$ cat config.mk
export PLATFORM = asap7
export DESIGN_NAME = prf_busy_table
export DESIGN_NICKNAME = d
export VERILOG_FILES = /design/src/rtl/prf_busy_table_pkg.sv /design/src/rtl/prf_busy_table_read.sv /design/src/rtl/prf_busy_table.sv
export SDC_FILE = /design/constraint.sdc
export NUM_CORES = 1
export LEC_CHECK = 0
export BUFFER_PORTS_ARGS = -buffer_cell BUFx2_ASAP7_75t_R
export CAP_MARGIN = 20
export CORE_AREA = 1.2 1.2 31.9 32.1
export CORNER = WC
export CTS_CLUSTER_SIZE = 14
export DETAILED_ROUTE_END_ITERATION = 10
export DIE_AREA = 0 0 33.1 33.3
export PLACE_DENSITY = 0.51
export SYNTH_ARGS = -nofsm -noshare
export SYNTH_HDL_FRONTEND = slang
export SYNTH_SLANG_ARGS = --single-unit
$ cat constraint.sdc
# times in ps, capacitances in fF
create_clock -name clk -period 2730 [get_ports clk]
set_clock_uncertainty 10 [all_clocks]
set_input_delay 819 -clock clk [delete_from_list [all_inputs] [get_ports clk]]
set_output_delay 819 -clock clk [all_outputs]
set_load 1 [all_outputs]
$ cat src/rtl/prf_busy_table_pkg.sv
// Shared defines for the physical-register busy table: register count,
// lookup/wake port counts and the physical register number type.
package prf_busy_table_pkg;

  localparam int PRF_NUM         = 64;
  localparam int PRF_NUM_W       = $clog2(PRF_NUM);
  localparam int BUSY_RD_PORTS   = 10;
  localparam int BUSY_WAKE_PORTS = 4;
  localparam int BUSY_CNT_W      = PRF_NUM_W + 1;

  typedef logic [PRF_NUM_W-1:0] PRFNum;

endpackage

$ cat src/rtl/prf_busy_table_read.sv
// busy_read_port: one source-operand lookup into the busy table.
// Optional macro BUSY_WAKE_BYPASS_EN: a wake for the looked-up register in
// the same cycle forces the result to "not busy" (zero-latency wakeup).
module busy_read_port
  import prf_busy_table_pkg::*;
#(
  parameter int PRF_NUM    = prf_busy_table_pkg::PRF_NUM,
  parameter int WAKE_PORTS = BUSY_WAKE_PORTS
) (
  input  logic [PRF_NUM-1:0]                        busy_q,
  input  logic [$clog2(PRF_NUM)-1:0]                rd_num,
  input  logic [WAKE_PORTS-1:0]                     wake_en,
  input  logic [WAKE_PORTS-1:0][$clog2(PRF_NUM)-1:0] wake_num,
  output logic                                      busy_o
);

`ifdef BUSY_WAKE_BYPASS_EN
  // Table lookup, cancelled by any same-cycle wake of the same register
  always_comb begin
    busy_o = busy_q[rd_num];
    for (int j = 0; j < WAKE_PORTS; j++) begin
      if (wake_en[j] && (wake_num[j] == rd_num)) begin
        busy_o = 1'b0;
      end
    end
  end
`else
  // Without bypass the wake inputs only matter through the registered table
  logic unused_wake;
  assign unused_wake = ^{wake_en, wake_num};

  // Plain table lookup; a wake shows up once the table register updates
  always_comb begin
    busy_o = busy_q[rd_num];
  end
`endif

endmodule

$ cat src/rtl/prf_busy_table.sv
// prf_busy_table: one busy bit per physical register, set on rename
// allocation and cleared on wakeup, with a registered popcount.
// Optional macro BUSY_WAKE_BYPASS_EN enables same-cycle wake bypass on reads.
module prf_busy_table
  import prf_busy_table_pkg::*;
#(
  parameter int PRF_NUM  = prf_busy_table_pkg::PRF_NUM,
  parameter int RD_PORTS = BUSY_RD_PORTS
) (
  input  logic                                          clk,
  input  logic                                          rst,
  input  logic                                          flush,
  input  logic                                          alloc_en_0,
  input  logic                                          alloc_en_1,
  input  logic [$clog2(PRF_NUM)-1:0]                    alloc_num_0,
  input  logic [$clog2(PRF_NUM)-1:0]                    alloc_num_1,
  input  logic [BUSY_WAKE_PORTS-1:0]                    wake_en,
  input  logic [BUSY_WAKE_PORTS-1:0][$clog2(PRF_NUM)-1:0] wake_num,
  input  logic [RD_PORTS-1:0][$clog2(PRF_NUM)-1:0]      rd_num_l,
  input  logic [RD_PORTS-1:0][$clog2(PRF_NUM)-1:0]      rd_num_r,
  output logic [RD_PORTS-1:0]                           busyvec_l,
  output logic [RD_PORTS-1:0]                           busyvec_r,
  output logic [$clog2(PRF_NUM):0]                      busy_cnt
);

  localparam int CW = $clog2(PRF_NUM) + 1;

  logic [PRF_NUM-1:0] busy_q, busy_d;
  logic [CW-1:0]      cnt_q, cnt_d;
  logic [CW-1:0]      riseCnt, fallCnt;

  // Next table state: wakes clear, allocations set afterwards so they win,
  // flush wipes everything, and register 0 is pinned to not-busy
  always_comb begin
    busy_d = busy_q;
    for (int j = 0; j < BUSY_WAKE_PORTS; j++) begin
      if (wake_en[j]) begin
        busy_d[wake_num[j]] = 1'b0;
      end
    end
    if (alloc_en_0 && (alloc_num_0 != '0)) begin
      busy_d[alloc_num_0] = 1'b1;
    end
    if (alloc_en_1 && (alloc_num_1 != '0)) begin
      busy_d[alloc_num_1] = 1'b1;
    end
    if (flush) begin
      busy_d = '0;
    end
    busy_d[0] = 1'b0;
  end

  // Incremental count update from the 0->1 and 1->0 transitions of this cycle
  always_comb begin
    riseCnt = '0;
    fallCnt = '0;
    for (int i = 0; i < PRF_NUM; i++) begin
      riseCnt = riseCnt + {{(CW-1){1'b0}}, ( busy_d[i] & ~busy_q[i])};
      fallCnt = fallCnt + {{(CW-1){1'b0}}, (~busy_d[i] &  busy_q[i])};
    end
    cnt_d = cnt_q + riseCnt - fallCnt;
  end

  // Table and count registers; reset overrides every other input
  always_ff @(posedge clk) begin
    if (rst) begin
      busy_q <= '0;
      cnt_q  <= '0;
    end else begin
      busy_q <= busy_d;
      cnt_q  <= cnt_d;
    end
  end

  assign busy_cnt = cnt_q;

  // One lookup instance per source-operand port on each side
  for (genvar p = 0; p < RD_PORTS; p++) begin : g_rd
    busy_read_port #(
      .PRF_NUM    (PRF_NUM),
      .WAKE_PORTS (BUSY_WAKE_PORTS)
    ) u_rd_l (
      .busy_q   (busy_q),
      .rd_num   (rd_num_l[p]),
      .wake_en  (wake_en),
      .wake_num (wake_num),
      .busy_o   (busyvec_l[p])
    );

    busy_read_port #(
      .PRF_NUM    (PRF_NUM),
      .WAKE_PORTS (BUSY_WAKE_PORTS)
    ) u_rd_r (
      .busy_q   (busy_q),
      .rd_num   (rd_num_r[p]),
      .wake_en  (wake_en),
      .wake_num (wake_num),
      .busy_o   (busyvec_r[p])
    );
  end

endmodule

==> results.sh, run 1 <==
export IMPL_syn_instance_count=3500
export IMPL_wl_mm=13.7
export IMPL_synthArstFlopShare_pct=0
export IMPL_crit_top_cell="FAx1"
export IMPL_cts_setup_buffers=0
export IMPL_finalHoldViolations=0
export IMPL_gp_congestion=0.655
export IMPL_drtAntennaViolNets=0
export IMPL_grt_usage_pct=14.0
export IMPL_path_delay_family="adder cells"
export IMPL_drtIter0Drc=1222
export IMPL_die_h_um=33.3
export IMPL_p_leak_nw=4250
export IMPL_period_share_pct=92.0
export IMPL_insertedDiodeCount=0
export IMPL_core_um2=934
export IMPL_arrival_ps=2563
export IMPL_start_util_pct=37.0
export IMPL_max_stage_delay_ps=184
export IMPL_fin_nets=3640
export IMPL_crit_fanout=8
export IMPL_relSlewSlack_pct=12.1
export IMPL_clock_path_buffers=2
export IMPL_worst_path_buf_inv=7
export IMPL_clkTransAtPathRegs_ps=28
export IMPL_setup_viol_count_final=0
export IMPL_synth_nets=3776
export IMPL_synth_top_area_share_pct=20.4
export IMPL_wl_per_cell_um=3.74
export IMPL_end_kind="flop"
export IMPL_die_area_um2=1100
export IMPL_r2r_cells=27
export IMPL_vias=34400
export IMPL_syn_area_um2=345
export IMPL_drive_above_1_share_pct=34.7
export IMPL_io_pins=192
export IMPL_fin_hold_ws_ps=126
export IMPL_post_route_util_pct=37.0
export IMPL_port_buffers=191
export IMPL_gr_total_overflow=0
export IMPL_fmax_mhz=398
export IMPL_fp_row_count=113
export IMPL_cts_resized_gates=0
export IMPL_synth_top_cells_by_area="OA211x2 20%, NAND2x1 15%, OR3x1 9.1%, BUFx2 8.7%, FAx1 6.6%"
export IMPL_hold_path_depth=3
export IMPL_ys_seq_area_share_pct=5.91
export IMPL_cts_sinks=70
export IMPL_grt_pass1_vias=27400
export IMPL_cp_slowest_cell="FAx1"
export IMPL_clkLatencyLatePin_ps=84
export IMPL_wl_m4_mm=2.02
export IMPL_ys_types=39
export IMPL_cts_max_level=3
export IMPL_cp_required_ps=2782
export IMPL_place_hpwl_mm=9.34
export IMPL_worstSetupPathType="input pin to flop"
export IMPL_routed_top_layer="M6"
export IMPL_cts_root_buf="BUFx8"
export IMPL_wl_m3_mm=6.33
export IMPL_wirelength_m2_mm=4.63
export IMPL_drt_pass1_iter_count=5
export IMPL_synth_top_area_cell="OA211x2"
export IMPL_grt_pass1_wl_mm=18.6
export IMPL_p_per_area_nw_per_um2=879
export IMPL_cts_buffers_inserted=9
export IMPL_setup_tns_ps=0
export IMPL_ys_ff_latch=70
export IMPL_cp_num_cells=31
export IMPL_hold_buffers=0
export IMPL_slew_viol_final=0
export IMPL_grt_max_degree=64
export IMPL_worst_pin_slew_ps=281
export IMPL_syn_avg_cell_area_um2=0.0987
export IMPL_rsz0062_at_grt="false"
export IMPL_cts_tree="done"
export IMPL_status="completed"
export IMPL_avgViaCountPerCell=9.41
export IMPL_hp_class="flop to flop"
export IMPL_vdd_ir_drop_max_v=0.00156
export IMPL_area_delta_synth_final_pct=0.207
export IMPL_min_period_ps=2511
export IMPL_cp_start_kind="input pin"
export IMPL_drc=0
export IMPL_total_power_w=0.000304
export IMPL_yosysWarnings=1
export IMPL_synth_flop_cell="DFFHQNx1"
export IMPL_drv_cap=0
export IMPL_die_x_um=33.1
## worst min-delay path, delay by kind of cell, from the launching register on
family	cells	cell delay, ps
AOI/OAI and AO/OA	1	14
DFF	1	84
and+or+nand+nor	2	60
## final cells by class
cell class	instances	area (um2)
inverters	339	14.9
multi-input cells	2677	280
clock inverters	6	0.744
well taps	283	8.25
fillers	5198	588
flip-flops and latches	70	20.9
repair buffers	267	19.8
clock buffers	10	1.69
## flip-flops by register name (all words and copies together) (netlist names)
signal,cells
busy_cnt,7
busy_q,63
## cells in the mapped netlist, drive strengths merged, types with 56 or more instances
cell,count
INV,339
DFFHQN,70
NAND2,603
AO21,209
NOR2,94
BUF,414
AND3,229
OR3,359
AND2,67
OA21,88
AO22,56
FA,111
OA211,603
## logic make-up after synthesis
kind of cell    count (synthesis)  synth area share (%)
fa+ha+maj                     113                  6.64
buf+inv                       753                  13.1
simple gates                 1437                  36.7
xor+xnor                       25                  1.17
flops                          70                  5.91
compound gates               1102                  36.5
## report_power, final
group | internal (W) | leakage, nW | total, W | switching (W)
logic | 0.000126 | 4020 | 0.000252 | 0.000122
registers | 0.0000294 | 192 | 0.0000311 | 0.00000157
clock network | 0.0000102 | 40.2 | 0.0000211 | 0.0000109
total | 0.000166 | 4250 | 0.000304 | 0.000134
## per-stage QoR
| step | cell area (um2) | setup slack, ps | instances |
|---|---|---|---|
| 4_1_cts | 346 | 238 | 3652 |
| 6_report | 346 | 219 | 3652 |
| 3_3_place_gp | 344 | 155 | 3636 |
| 3_5_place_dp | 344 | 149 | 3636 |
| 2_1_floorplan | 345 | 351 | 3500 |
| 5_1_grt | 346 | 168 | 3652 |
## final timing paths
kind / startpoint / to / slack [ps]
max: wake_num[17] / busy_cnt[5] / 219
max reg2reg: busy_q[31] / busy_cnt[5] / 971
min: busy_q[37] / busy_q[37] / 126
min reg2reg: busy_q[37] / busy_q[37] / 126
## routing by layer
metal	up-vias	GRT usage (%)
M1	11900	-
M7	-	0
M4	390	4.85
M6	0	0.0553
M2	19000	32.1
M3	3105	27.3
M5	16	3.89
## layout by cell type (no fill, tap or decap), types with 2 or more instances in the layout
master	synthesis	layout
AND2x2	67	67
AND3x1	229	229
AND4x1	36	36
AND4x2	2	2
AO21x1	207	207
AO21x2	2	2
AO221x1	37	37
AO222x2	17	17
AO22x1	55	55
AO31x2	2	2
AO32x1	5	5
AOI211x1	6	6
AOI21x1	28	28
AOI22x1	45	45
BUFx2	412	245
BUFx3	1	21
BUFx8	0	9
DFFHQNx1	70	39
DFFHQNx2	0	31
FAx1	111	111
INVx1	334	331
INVx2	5	8
INVx3	0	3
INVx5	0	2
MAJx2	2	2
NAND2x1	603	603
NOR2x1	94	94
NOR3x1	3	3
OA211x2	603	603
OA21x2	88	88
OAI21x1	4	4
OR2x2	37	37
OR3x1	359	359
OR4x1	5	5
XNOR2x2	11	11
XOR2x2	13	13
No activity file was read; power rests on OpenSTA's default activity.
==> run 2: changes to the inputs <==
--- a/config.mk
+++ b/config.mk
@@ -7,12 +7,13 @@
 export LEC_CHECK = 0
 export BUFFER_PORTS_ARGS = -buffer_cell BUFx2_ASAP7_75t_R
 export CAP_MARGIN = 20
-export CORE_AREA = 1.2 1.2 31.9 32.1
+export CORE_AREA = 1.2 1.2 24.8 25
 export CORNER = WC
 export CTS_CLUSTER_SIZE = 14
 export DETAILED_ROUTE_END_ITERATION = 10
-export DIE_AREA = 0 0 33.1 33.3
-export PLACE_DENSITY = 0.51
+export DIE_AREA = 0 0 26 26.2
+export PLACE_DENSITY = 0.8
+export SKIP_CTS_REPAIR_TIMING = 1
 export SYNTH_ARGS = -nofsm -noshare
 export SYNTH_HDL_FRONTEND = slang
 export SYNTH_SLANG_ARGS = --single-unit
==> results.sh, run 2 (synthesized netlist as in run 1, its figures left out) <==
export IMPL_relSlewSlack_pct=4.02
export IMPL_cts_buffers_inserted=9
export IMPL_gr_total_overflow=0
export IMPL_clock_path_buffers=2
export IMPL_worstSetupPathType="input pin to flop"
export IMPL_drc=0
export IMPL_cp_start_kind="input pin"
export IMPL_grt_usage_pct=19.4
export IMPL_core_um2=553
export IMPL_multi_input_comb_area_um2=280
export IMPL_start_util_pct=62.4
export IMPL_post_route_util_pct=62.0
export IMPL_cp_required_ps=2780
export IMPL_total_power_w=0.000307
export IMPL_cp_slowest_cell="FAx1"
export IMPL_hp_class="flop to flop"
export IMPL_p_per_area_nw_per_um2=895
export IMPL_die_area_um2=681
export IMPL_die_x_um=26
export IMPL_rsz0062_at_grt="false"
export IMPL_arrival_ps=2551
export IMPL_port_buffers=191
export IMPL_cts_max_level=3
export IMPL_fill_cells=3159
export IMPL_slew_viol_final=0
export IMPL_grt_pass1_wl_mm=16.3
export IMPL_grt_max_degree=64
export IMPL_area_delta_synth_final_pct=-0.751
export IMPL_p_clk_share_pct=7.2
export IMPL_crit_top_cell="FAx1"
export IMPL_cts_sinks=70
export IMPL_avgViaCountPerCell=9.74
export IMPL_regMostFlops="busy_q"
export IMPL_place_hpwl_mm=7.73
export IMPL_p_switching_w=0.000134
export IMPL_vdd_ir_drop_max_v=0.00195
export IMPL_die_h_um=26.2
export IMPL_setup_tns_ps=0
export IMPL_seqCellArea_um2=20.9
export IMPL_fin_nets=3635
export IMPL_cts_tree="done"
export IMPL_wl_mm=11.6
export IMPL_crit_fanout=9
export IMPL_worst_pin_slew_ps=307
export IMPL_mostFrequentLayoutCells="603 x NAND2x1, 603 x OA211x2, 359 x OR3x1"
export IMPL_comb_power_share_pct=82.6
export IMPL_p_leak_nw=4250
export IMPL_dpl_worst_slack_ps=179
export IMPL_status="completed"
export IMPL_io_pins=192
export IMPL_max_stage_delay_ps=135
export IMPL_pwr_share_seq_pct=10.1
export IMPL_fmax_mhz=400
export IMPL_worst_slack_ps=230
export IMPL_cts_root_buf="BUFx8"
export IMPL_switching_share_pct=43.6
export IMPL_end_kind="flop"
export IMPL_gp_congestion=0.722
export IMPL_drive_above_1_share_pct=34.5
export IMPL_fp_row_count=87
export IMPL_drtAntennaViolNets=0
export IMPL_min_period_ps=2500
export IMPL_power_internal_w=0.000169
export IMPL_vias=34500
export IMPL_grt_pass1_vias=27900
export IMPL_drt_pass1_iter_count=5
export IMPL_insertedDiodeCount=0
export IMPL_largest_reg_flops=63
export IMPL_drv_cap=0
export IMPL_wl_per_cell_um=3.27
export IMPL_clkTransAtPathRegs_ps=28
export IMPL_finalHoldViolations=0
export IMPL_setup_viol_count_final=0
export IMPL_clkLatencyLatePin_ps=82
export IMPL_drtIter0Drc=1701
export IMPL_period_share_pct=91.6
-- run 2: worst paths after layout --
| check | from | to | slack [ps] | depth (start not counted) |
|---|---|---|---|---|
| worst max register to register | busy_q[25] | busy_cnt[5] | 915 | 28 |
| worst max-delay path | wake_num[20] | busy_cnt[5] | 230 | 32 |
| worst min register to register | busy_q[37] | busy_q[37] | 134 | 3 |
| worst min-delay path | busy_q[37] | busy_q[37] | 134 | 3 |
-- run 2: layout make-up --
| type | count | share of cell area, % |
|---|---|---|
| sequential | 70 | 6.09 |
| clock buffer | 10 | 0.519 |
| clock inverter | 6 | 0.251 |
| timing repair buffer | 262 | 5.69 |
| multi-input combinational | 2677 | 81.6 |
| tap | 174 | 1.48 |
| inverter | 339 | 4.35 |
-- run 2: power groups by stage --
stage          Sequential [W]  Combinational (W)  Clock (W)
2_1_floorplan       0.0000314           0.000228          0
3_3_place_gp        0.0000320           0.000248          0
3_5_place_dp        0.0000319           0.000252          0
4_1_cts             0.0000311           0.000253  0.0000220
5_1_grt             0.0000312           0.000264  0.0000229
6_report            0.0000311           0.000254  0.0000222
-- run 2: stage by stage --
step / instances / instance area [um2] / hold slack (ps)
global placement: 3522 / 340 / 127
detailed placement: 3522 / 340 / 131
floorplan: 3500 / 345 / 110
finish: 3538 / 343 / 134
global route: 3538 / 343 / 137
CTS: 3538 / 343 / 131
-- run 2: layer usage --
metal | up-vias | wire length (um) | track usage (%)
M7 | - | 12 | 0.116
M6 | 4 | 49 | 0.110
M5 | 68 | 805 | 7.52
M4 | 778 | 2710 | 8.45
M3 | 4639 | 5170 | 37.1
M2 | 17100 | 2820 | 41.8
M1 | 11900 | - | -
-- run 2: worst max-delay path: cells and delay by family --
family                   cells  cell delay [ps]
AO/OA/AOI/OAI                2               91
AND/OR/NAND/NOR              5              252
adder cells (fa/ha/maj)     13             1000
buffers and inverters       11              339
XOR/XNOR                     1               43
